===== src/rtl/uart_pkg.sv =====
// ---------------------------------------------------------------------------
// uart_pkg
//
// Shared definitions for the UART transmit path.
//   - uart_state_e : frame sequencer states (3-bit encoding)
//   - UART_IDLE_LEVEL / START_BIT / STOP_BIT : line levels used on TX_OUT
//   - cnt_width()  : width of a bit counter for a given data width, never
//                    narrower than one bit so a 1-bit data word still has
//                    a legal counter
//
// No ports; imported by the transmit frame sequencer.
// ---------------------------------------------------------------------------
package uart_pkg;

    typedef enum logic [2:0] {
        IDLE   = 3'd0,
        START  = 3'd1,
        DATA   = 3'd2,
        PARITY = 3'd3,
        STOP   = 3'd4
    } uart_state_e;

    localparam logic UART_IDLE_LEVEL = 1'b1;
    localparam logic START_BIT       = 1'b0;
    localparam logic STOP_BIT        = 1'b1;

    // $clog2(1) is 0, which would give a zero-width counter, so clamp to 1.
    function automatic int cnt_width(input int width);
        return (width > 1) ? $clog2(width) : 1;
    endfunction

endpackage


===== src/rtl/uart_tx_frame.sv =====
// ---------------------------------------------------------------------------
// uart_tx_frame
//
// UART transmit frame sequencer and serializer. Takes a parallel word from
// the data source and sends start bit, data bits LSB first, an optional
// parity bit and a stop bit on TX_OUT. The parity bit itself comes from an
// external parity calculator, which uses BUSY to freeze PAR_bit for the
// frame in flight.
//
// Parameters:
//   DATA_WIDTH  number of data bits per frame (>= 1)
//
// Ports:
//   CLK         clock
//   RST         synchronous, active-high reset
//   TICK        bit-period strobe; the sequencer only advances when high
//   DATA_VALID  upstream has a word on P_DATA
//   P_DATA      word to transmit, sampled on the accept edge
//   PAR_EN      1 = frame carries a parity bit, sampled on the accept edge
//   PAR_bit     parity bit from the parity calculator
//   TX_OUT      registered serial line, idle high
//   BUSY        registered, high while a frame is in progress
//   TX_DONE     registered one-cycle pulse when the stop bit completes
// ---------------------------------------------------------------------------
module uart_tx_frame
    import uart_pkg::*;
#(
    parameter int DATA_WIDTH = 8
) (
    input  logic                  CLK,
    input  logic                  RST,
    input  logic                  TICK,
    input  logic                  DATA_VALID,
    input  logic [DATA_WIDTH-1:0] P_DATA,
    input  logic                  PAR_EN,
    input  logic                  PAR_bit,
    output logic                  TX_OUT,
    output logic                  BUSY,
    output logic                  TX_DONE
);

    localparam int                CNT_W    = cnt_width(DATA_WIDTH);
    localparam logic [CNT_W-1:0]  LAST_BIT = CNT_W'(DATA_WIDTH - 1);

    uart_state_e           state_q,  state_d;
    logic [CNT_W-1:0]      cnt_q,    cnt_d;
    logic [DATA_WIDTH-1:0] shreg_q,  shreg_d;
    logic                  par_en_q, par_en_d;
    logic                  tx_q,     tx_d;
    logic                  busy_q,   busy_d;
    logic                  done_q,   done_d;
    logic [DATA_WIDTH-1:0] shreg_shifted;

    // Next-state logic. Every output is computed here as the value for the
    // state being entered, so the registered TX_OUT/BUSY change on the same
    // edge as the state. Nothing moves unless TICK is high, which is what
    // stretches each bit over a full TICK period. The bit shown while in
    // DATA is always shreg_q[0]; on a data tick we shift first and present
    // the new LSB, so the line never lags the shift register.
    always_comb begin
        state_d       = state_q;
        cnt_d         = cnt_q;
        shreg_d       = shreg_q;
        par_en_d      = par_en_q;
        tx_d          = tx_q;
        busy_d        = busy_q;
        done_d        = 1'b0;
        shreg_shifted = shreg_q >> 1;

        case (state_q)
            IDLE: begin
                // The accept edge is the last one where the parity calculator
                // sees BUSY low, so it latches parity of this same word.
                if (DATA_VALID && TICK) begin
                    shreg_d  = P_DATA;
                    par_en_d = PAR_EN;
                    cnt_d    = '0;
                    state_d  = START;
                    tx_d     = START_BIT;
                    busy_d   = 1'b1;
                end
            end

            START: begin
                if (TICK) begin
                    state_d = DATA;
                    cnt_d   = '0;
                    tx_d    = shreg_q[0];
                end
            end

            DATA: begin
                if (TICK) begin
                    shreg_d = shreg_shifted;
                    if (cnt_q == LAST_BIT) begin
                        // Clearing here keeps the counter from wrapping.
                        cnt_d = '0;
                        if (par_en_q) begin
                            state_d = PARITY;
                            tx_d    = PAR_bit;
                        end else begin
                            state_d = STOP;
                            tx_d    = STOP_BIT;
                        end
                    end else begin
                        cnt_d = cnt_q + CNT_W'(1);
                        tx_d  = shreg_shifted[0];
                    end
                end
            end

            PARITY: begin
                if (TICK) begin
                    state_d = STOP;
                    tx_d    = STOP_BIT;
                end
            end

            STOP: begin
                // Always return to IDLE so BUSY drops for at least one
                // cycle and the parity calculator can refresh.
                if (TICK) begin
                    state_d = IDLE;
                    tx_d    = UART_IDLE_LEVEL;
                    busy_d  = 1'b0;
                    done_d  = 1'b1;
                end
            end

            default: begin
                state_d = IDLE;
                cnt_d   = '0;
                tx_d    = UART_IDLE_LEVEL;
                busy_d  = 1'b0;
            end
        endcase
    end

    // State and output registers. Reset is synchronous and wins over
    // everything, so a frame in progress is abandoned on the next edge
    // with the line returned to idle.
    always_ff @(posedge CLK) begin
        if (RST) begin
            state_q  <= IDLE;
            cnt_q    <= '0;
            shreg_q  <= '0;
            par_en_q <= 1'b0;
            tx_q     <= UART_IDLE_LEVEL;
            busy_q   <= 1'b0;
            done_q   <= 1'b0;
        end else begin
            state_q  <= state_d;
            cnt_q    <= cnt_d;
            shreg_q  <= shreg_d;
            par_en_q <= par_en_d;
            tx_q     <= tx_d;
            busy_q   <= busy_d;
            done_q   <= done_d;
        end
    end

    assign TX_OUT  = tx_q;
    assign BUSY    = busy_q;
    assign TX_DONE = done_q;

endmodule

===== config.mk =====
export PLATFORM = asap7
export DESIGN_NAME = uart_tx_frame
export DESIGN_NICKNAME = d
export VERILOG_FILES = /design/src/rtl/uart_pkg.sv /design/src/rtl/uart_tx_frame.sv
export SDC_FILE = /design/constraint.sdc
export NUM_CORES = 1
export LEC_CHECK = 0
export BUFFER_PORTS_ARGS = -buffer_cell BUFx4_ASAP7_75t_R
export CORE_AREA = 1 1 8.6 8.8
export CORNER = WC
export DETAILED_ROUTE_END_ITERATION = 10
export DIE_AREA = 0 0 9.6 9.8
export PLACE_DENSITY = 0.57
export SYNTH_ARGS = -nofsm -noshare
export SYNTH_HDL_FRONTEND = slang
export SYNTH_SLANG_ARGS = --single-unit

===== constraint.sdc =====
# times in ps, capacitances in fF
create_clock -name CLK -period 390 [get_ports CLK]
set_input_delay 58.5 -clock CLK [delete_from_list [all_inputs] [get_ports CLK]]
set_output_delay 58.5 -clock CLK [all_outputs]
set_load 5 [all_outputs]

==> results of run 1 <==
[through the flow]
| step | utilization | setup WS, ps | std cells | hold WS, ps | area (um^2) |
|---|---|---|---|---|---|
| floorplan | - | 31.4 | 135 | 49.8 | 16.7 |
| global placement | 0.322 | 43.3 | 195 | 91.7 | 18.4 |
| detailed placement | 0.322 | 33.9 | 195 | 92.1 | 18.4 |
| CTS | 0.328 | 30.3 | 199 | 6.55 | 18.7 |
| global route | 0.328 | 16.4 | 199 | 4.78 | 18.7 |
| finish | 0.328 | 28.6 | 199 | 9.24 | 18.7 |
[final timing paths]
path / from / endpoint / slack (ps)
min reg2reg: TX_OUT / TX_OUT / 110
min: RST / state_q[2] / 9
max: state_q[1] / shreg_q[7] / 29
max reg2reg: state_q[1] / shreg_q[7] / 29
[worst reg2reg max path: cells and delay by family, from the launching register on]
family	cells	stage delay [ps]
compound gates	2	170
flops	1	114
buf+inv	1	34
simple gates	1	31
[registers in the layout, indices dropped and copies added, names as in the netlist]
register	count
shreg_q	8
cnt_q	3
state_q	3
BUSY	1
TX_DONE	1
TX_OUT	1
par_en_q	1
[synthesized netlist by cell type (all sizes together)]
master,n
AND2,2
AND3,3
AND5,3
AO21,10
AO22,1
AO221,1
AO32,2
AO33,2
AOI21,3
BUF,17
DFFHQN,18
INV,20
NAND2,15
NOR2,5
OA21,11
OA211,10
OA22,1
OA31,1
OAI21,3
OR2,1
OR3,5
OR5,1
[routing by layer]
layer | up-vias | global-route usage
M1 | 473 | -
M7 | - | 0
M3 | 53 | 0.0819
M5 | 0 | 0.0187
M4 | 11 | 0.0157
M6 | 0 | 0
M2 | 633 | 0.0913
[power breakdown]
group | leakage, nW | total, mW | switching, mW | internal [mW]
Sequential | 48.6 | 0.0503 | 0.00276 | 0.0475
Combinational | 158 | 0.0310 | 0.0150 | 0.0158
Clock | 4.71 | 0.0240 | 0.0142 | 0.00982
[layout make-up]
type / instances / area [um^2] / area share
Clock buffer: 4 / 0.335 / 0.0179
Inverter: 20 / 0.875 / 0.0467
Multi-Input combinational cell: 80 / 8.56 / 0.457
Sequential cell: 18 / 5.25 / 0.280
Tap cell: 56 / 1.63 / 0.0872
Timing Repair Buffer: 21 / 2.08 / 0.111
[cell usage in the layout (no fill, tap or decap), drive strengths merged]
master / instances
BUF: 25
INV: 20
DFFHQN: 18
NAND2: 15
OA21: 11
OA211: 10
AO21: 10
OR3: 5
NOR2: 5
OAI21: 3
AND3: 3
AOI21: 3
AND5: 3
AO32: 2
AO33: 2
AND2: 2
AO221: 1
OR2: 1
AO22: 1
OR5: 1
OA22: 1
OA31: 1
[cells by family after synthesis]
family	after synthesis	synth area share
AO/OA/AOI/OAI	45	0.301
buffers and inverters	37	0.175
AND/OR/NAND/NOR	35	0.211
flip-flops	18	0.314
==> impl_metrics.tcl, run 1 <==
set metrics [dict create \
    end_kind "register" \
    cp.required_ps 445 \
    fillers 255 \
    num_rows 28 \
    clk_latency_ps 68 \
    grt_first_pass_wirelength_um 504 \
    vdd_drop_max_v 0.00180 \
    yosysTopAreaCell "DFFHQNx1" \
    synthToLayoutAreaGrowth_pct 11.9 \
    yosysWarnings 1 \
    io_buffer_count 16 \
    whs_path_depth 2 \
    ys_types 28 \
    cp.depth 4 \
    status "finished, final reports clean" \
    grt-ovfl-total 0 \
    grt_usage 0.0425 \
    total_power_mw 0.105 \
    cts_hold_buf 0 \
    rsz0062_at_grt "no" \
    clock_path_buffers 2 \
    synthTopCellsByArea "DFFHQNx1 (31%), BUFx6f (8.7%), OA211x2 (7.0%)" \
    cp_max_fo 15 \
    cp_num_buf_inv 1 \
    hp-class "primary input to register" \
    clkTransAtPathRegs_ps 52 \
    cp.arrival_ps 416 \
    routed.top_layer "M5" \
    routed_wl_um 304 \
    drive_gt1_frac 0.399 \
    grt_start_max_net_pins 16 \
    criticalPathCategory "register to register" \
    synth_top_area_frac 0.314 \
    r2r_cells 4 \
    ctsResizeCount 0 \
    firstDrtPassIters 3 \
    via_per_inst 5.88 \
    tightest_slew_ps 192 \
    final_nets 158 \
    cts_tree "done" \
    cts_setup_buffers 0 \
    cpLargestDelayFamily "compound AO/OA/AOI/OAI gates" \
    powerDensity_mw_per_mm2 5620 \
    vias 1170 \
    postRouteAntennaNets 0 \
    cts_buffers 3 \
    ys_seq_area_frac 0.314 \
    core-area_um2 57.2 \
    fp.dieH_um 9.80 \
    p_leak_nw 212 \
    dr_wl_m3_um 152 \
    syn_inst 135 \
    ios 17 \
    setup_tns_ps 0 \
    syn_nets 149 \
    wl_per_cell_um 1.53 \
    cp_slowest_cell "DFFHQNx1" \
    initial_utilization 0.293 \
    period_minus_slack_ps 361 \
    path_cells "INVx1, OAI21x1, AO22x1, AND2x2" \
    syn_area_um2 16.7 \
    finalCritPeriodShare 0.927 \
    clock_sinks 18 \
    drv_slew 0 \
    die_w_um 9.60 \
    die_area_um2 94.1 \
    max_stage_delay_ps 114 \
    slew_headroom 0.399 \
    avgSynthCellArea_um2 0.124 \
    setup_viol 0 \
    fmax_mhz 2770 \
    dp.final_hpwl_um 227 \
    maxCapViolations 0 \
    drtIter0Drc 18 \
    root_buffer "BUFx2" \
    wl_m4_um 21 \
    grt_pass1_vias 1117 \
    ys_seq_elements 18 \
    drc 0 \
    antenna_cells 0 \
    cts_max_level 1 \
    cp-start-kind "register" \
    place_congestion 0.504 \
    fin_skew_ps 5.71 \
    routedLengthm2_um 115 \
    hold_viol 0 \
]
(Power assumes the default switching activity.)
==> run 2: changes to the inputs <==
CORE_AREA = 1 1 7.6 7.8   (was 1 1 8.6 8.8)
DIE_AREA = 0 0 8.6 8.8   (was 0 0 9.6 9.8)
PLACE_DENSITY = 0.68   (was 0.57)
==> impl_metrics.tcl, run 2 (same netlist as run 1, synthesis figures left out) <==
set metrics [dict create \
    wl_per_cell_um 1.44 \
    cp_slowest_cell "DFFHQNx1" \
    reg_top3 "shreg_q (8), cnt_q (3), state_q (3)" \
    cp.required_ps 437 \
    hold_viol 0 \
    min_to "state_q[2]" \
    cpLargestDelayFamily "flip-flops" \
    num_rows 24 \
    cp.depth 4 \
    tightest_slew_ps 175 \
    initial_utilization 0.395 \
    place_congestion 0.482 \
    vdd_drop_max_v 0.00103 \
    clock_path_buffers 2 \
    fin_area_um2 18.4 \
    clock_sinks 18 \
    cp_max_fo 15 \
    end_kind "register" \
    cp_num_buf_inv 0 \
    powerDensity_mw_per_mm2 5670 \
    setup_tns_ps 0 \
    postRouteAntennaNets 0 \
    min-delay-start "RST" \
    fillers 234 \
    drc 0 \
    wl_m4_um 18 \
    root_buffer "BUFx2" \
    grt_usage 0.0480 \
    grt-ovfl-total 0 \
    cts_tree "done" \
    setup_viol 0 \
    criticalPathCategory "register to register" \
    dp.final_hpwl_um 205 \
    cp-start-kind "register" \
    whs_path_depth 2 \
    slew_headroom 0.454 \
    ctsResizeCount 0 \
    cp.arrival_ps 406 \
    grt_first_pass_wirelength_um 466 \
    final_nets 158 \
    drtIter0Drc 41 \
    antenna_cells 0 \
    hp-class "primary input to register" \
    grt_start_max_net_pins 21 \
    cts_hold_buf 0 \
    routedLengthm2_um 115 \
    firstDrtPassIters 2 \
    r2r_end "shreg_q[2]" \
    grt_pass1_vias 1073 \
    cts_setup_buffers 0 \
    clkTransAtPathRegs_ps 52 \
    die_area_um2 75.7 \
    cts_max_level 1 \
    maxCapViolations 0 \
    layout_common_cells "INVx1 (20), DFFHQNx1 (18), BUFx4 (16), NAND2x1 (13), OA21x2 (11)" \
    core-area_um2 42.3 \
    reg2reg_slack_ps 31 \
    via_per_inst 6.00 \
    p_leak_nw 209 \
    layout_commonest_cell "INVx1" \
    ios 17 \
    finalCritPeriodShare 0.921 \
    fin_skew_ps 6.49 \
    post_dp_cell_area_um2 18.1 \
    largest_reg_flops 8 \
    top_register "shreg_q" \
    clk_latency_ps 68 \
    status "finished, final reports clean" \
    fmax_mhz 2780 \
    die_w_um 8.60 \
    period_minus_slack_ps 359 \
    regArea_um2 5.25 \
    routed_wl_um 275 \
    vias 1146 \
    whs_ps 6.74 \
    r2r_start "state_q[2]" \
    fp.dieH_um 8.80 \
    drv_slew 0 \
    dr_wl_m3_um 130 \
    max_stage_delay_ps 134 \
    cts_buffers 3 \
    io_buffer_count 16 \
    rsz0062_at_grt "no" \
    multi_input_area_um2 8.56 \
    path_cells "AND3x1, OAI21x1, NAND2x1, OA211x2" \
    drive_gt1_frac 0.399 \
    r2r_cells 4 \
    routed.top_layer "M5" \
    synthToLayoutAreaGrowth_pct 10.1 \
]
==> run 2: cell types whose count changed in the layout (fill, tap and decap cells not counted) <==
cell and change:
BUFx2 +1, BUFx6f -1
==> run 2: report_power, final <==
part	internal, mW	switching [mW]
Sequential	0.0475	0.00247
Combinational	0.0156	0.0150
Clock	0.00982	0.0138
Total	0.0730	0.0312
==> run 2: worst max path at each step <==
stage,from,endpoint
finish,state_q[2],shreg_q[2]
global route,state_q[2],shreg_q[1]
CTS,state_q[2],shreg_q[2]
detailed placement,state_q[0],TX_OUT
global placement,state_q[0],TX_OUT
floorplan,state_q[0],shreg_q[5]
==> run 2: metrics by stage <==
stage	util	instances	setup slack, ps	total power, mW
CTS	0.435	191	30.5	0.105
finish	0.435	191	30.6	0.104
global placement	0.427	187	40.5	0.0824
detailed placement	0.427	187	38.0	0.0826
floorplan	-	135	31.4	0.0823
global route	0.435	191	19.5	0.108
==> run 2: final cells by class <==
class,count,area share
Clock buffer,4,0.0182
Inverter,20,0.0475
Multi-Input combinational cell,80,0.464
Sequential cell,18,0.285
Tap cell,48,0.0759
Timing Repair Buffer,21,0.109
==> run 2: worst reg2reg max path, stage delays in order (launching register included) <==
cell and delay [ps]:
DFFHQNx1 134, AND3x1 61, OAI21x1 65, NAND2x1 35, OA211x2 44
==> run 2: layer usage <==
metal / global-route usage / up-vias
M7: 0 / -
M6: 0 / 0
M5: 0.0236 / 0
M4: 0.0129 / 11
M3: 0.0924 / 57
M2: 0.105 / 605
M1: - / 473
==> run 3: changes to the inputs <==
ABC_AREA = 1   (was not set)
CORE_AREA = 1 1 7.8 8   (was 1 1 7.6 7.8)
DIE_AREA = 0 0 8.8 9   (was 0 0 8.6 8.8)
PLACE_DENSITY = 0.63   (was 0.68)
==> impl_metrics.tcl, run 3 <==
set metrics [dict create \
    status "finished, final reports clean" \
    cp.required_ps 437 \
    dp.final_hpwl_um 227 \
    grt_pass1_vias 1174 \
    reg_top3 "shreg_q (8), cnt_q (3), state_q (3)" \
    synth_flop_cell "DFFHQNx1" \
    syn_area_um2 17.9 \
    ys_seq_area_frac 0.293 \
    core-area_um2 45.6 \
    avgSynthCellArea_um2 0.128 \
    total_power_mw 0.180 \
    clock_path_buffers 2 \
    post-synth-top-count-cell "OAI21x1" \
    grt_start_max_net_pins 15 \
    yosys-top-cells-count "OAI21x1 (25), DFFHQNx1 (18), INVx1 (16), AOI21x1 (15), NAND2x1 (15)" \
    syn_inst 140 \
    clock_sinks 18 \
    whs_ps 23.4 \
    setup_viol 0 \
    place_congestion 0.488 \
    p_leak_nw 259 \
    final_nets 181 \
    maxCapViolations 0 \
    wl_m4_um 20 \
    period_minus_slack_ps 382 \
    synthToLayoutAreaGrowth_pct 18.1 \
    clkTransAtPathRegs_ps 47 \
    cts_buffers 3 \
    via_per_inst 5.41 \
    num_rows 25 \
    ios 17 \
    die_w_um 8.80 \
    die_area_um2 79.2 \
    powerDensity_mw_per_mm2 8540 \
    criticalPathCategory "register to register" \
    post_dp_cell_area_um2 20.3 \
    yosysTopAreaCell "DFFHQNx1" \
    clk_latency_ps 67 \
    postRouteAntennaNets 0 \
    synth_top_area_frac 0.293 \
    vdd_drop_max_v 0.00166 \
    synthArstFlopShare 0 \
    drtIter0Drc 8 \
    dp_slack_ps 5.41 \
    vias 1163 \
    drive_gt1_frac 0.303 \
    fin_skew_ps 5.28 \
    setup_tns_ps 0 \
    end_kind "register" \
    layout_common_cells "OAI21x1 (25), DFFHQNx1 (17), INVx1 (16), BUFx4 (16), AOI21x1 (15)" \
    fmax_mhz 2620 \
    routed.top_layer "M5" \
    ys_types 24 \
    finalCritPeriodShare 0.979 \
    cts_tree "done" \
    top_register "shreg_q" \
    fp.dieH_um 9 \
    initial_utilization 0.393 \
    grt_usage 0.0496 \
    ys_seq_elements 18 \
    drv_slew 0 \
    dr_wl_m3_um 135 \
    fillers 240 \
    wl_per_cell_um 1.32 \
    cp.arrival_ps 429 \
    yosysWarnings 1 \
    grt-ovfl-total 0 \
    hp-class "primary input to register" \
    cp-start-kind "register" \
    drc 0 \
    grt_first_pass_wirelength_um 487 \
    cp_max_fo 14 \
    layout_commonest_cell "OAI21x1" \
    cts_max_level 1 \
    antenna_cells 0 \
    setup_ws_ps 8.20 \
    routedLengthm2_um 117 \
    fin_area_um2 21.1 \
    largest_reg_flops 8 \
    firstDrtPassIters 2 \
    syn_nets 154 \
    io_buffer_count 16 \
    synthTopCellsByArea "DFFHQNx1 (29%), OAI21x1 (16%), AOI21x1 (9.8%)" \
    slew_headroom 0.536 \
    hold_viol 0 \
    tightest_slew_ps 149 \
    root_buffer "BUFx2" \
    routed_wl_um 284 \
]
[run 3: changes by cell type after synthesis, moves of 6 or more]
| cell | delta |
|---|---|
| AOI21x1 | +12 |
| BUFx6f | -7 |
| OA211x2 | -9 |
| OA21x2 | -8 |
| NOR2x1 | +6 |
| OAI21x1 | +22 |
[run 3: worst paths after layout]
path	from	end	slack (ps)	depth (start not counted)
setup / recovery	state_q[2]	shreg_q[0]	8	6
hold / removal	RST	cnt_q[1]	23	2
setup reg to reg	state_q[2]	shreg_q[0]	8	6
hold reg to reg	shreg_q[2]	shreg_q[2]	83	1
[run 3: final cells by class]
type / count / area [um^2] / share of cell area
Multi-Input combinational cell: 96 / 10.4 / 0.493
Clock buffer: 3 / 0.219 / 0.0104
Inverter: 18 / 0.904 / 0.0428
Tap cell: 50 / 1.46 / 0.0690
Timing Repair Buffer: 30 / 2.87 / 0.136
Sequential cell: 18 / 5.26 / 0.249
[run 3: layer usage]
metal,track usage,up-vias
M1,-,508
M2,0.106,610
M3,0.0945,34
M4,0.0203,11
M5,0.0219,0
M6,0,0
M7,0,-
[run 3: report_power, final]
| group | internal (mW) | total (mW) | switching, mW |
|---|---|---|---|
| combinational | 0.0390 | 0.0963 | 0.0571 |
| clock | 0.00623 | 0.0190 | 0.0128 |
| sequential | 0.0576 | 0.0651 | 0.00740 |
[run 3: cells by family (layout without fill, tap and decap cells)]
kind of cell	Yosys count	after routing	share of synthesized area
buffers and inverters	26	51	0.128
AND/OR/NAND/NOR	44	44	0.248
AO/OA/AOI/OAI	51	51	0.322
XOR/XNOR	1	1	0.00896
flip-flops	18	18	0.293
[run 3: critical path, cell delays in order (launching register included)]
cell and delay [ps]:
DFFHQNx1 118, BUFx3 56, AND3x1 58, NAND2x2 20, AND2x4 48, AO21x1 43, NOR2x1 15
[run 3: what timing repair did]
action                                  CTS  global route
gates resized for setup                   0             2
hold buffers                              0             0
hold endpoints to repair                  0             0
endpoints found under the setup margin    0             5
setup buffers                             0             6
[run 3: per-stage QoR]
stage | cells | utilization
global placement | 206 | 0.445
detailed placement | 206 | 0.445
finish | 215 | 0.464
CTS | 209 | 0.450
global route | 215 | 0.464
floorplan | 140 | -
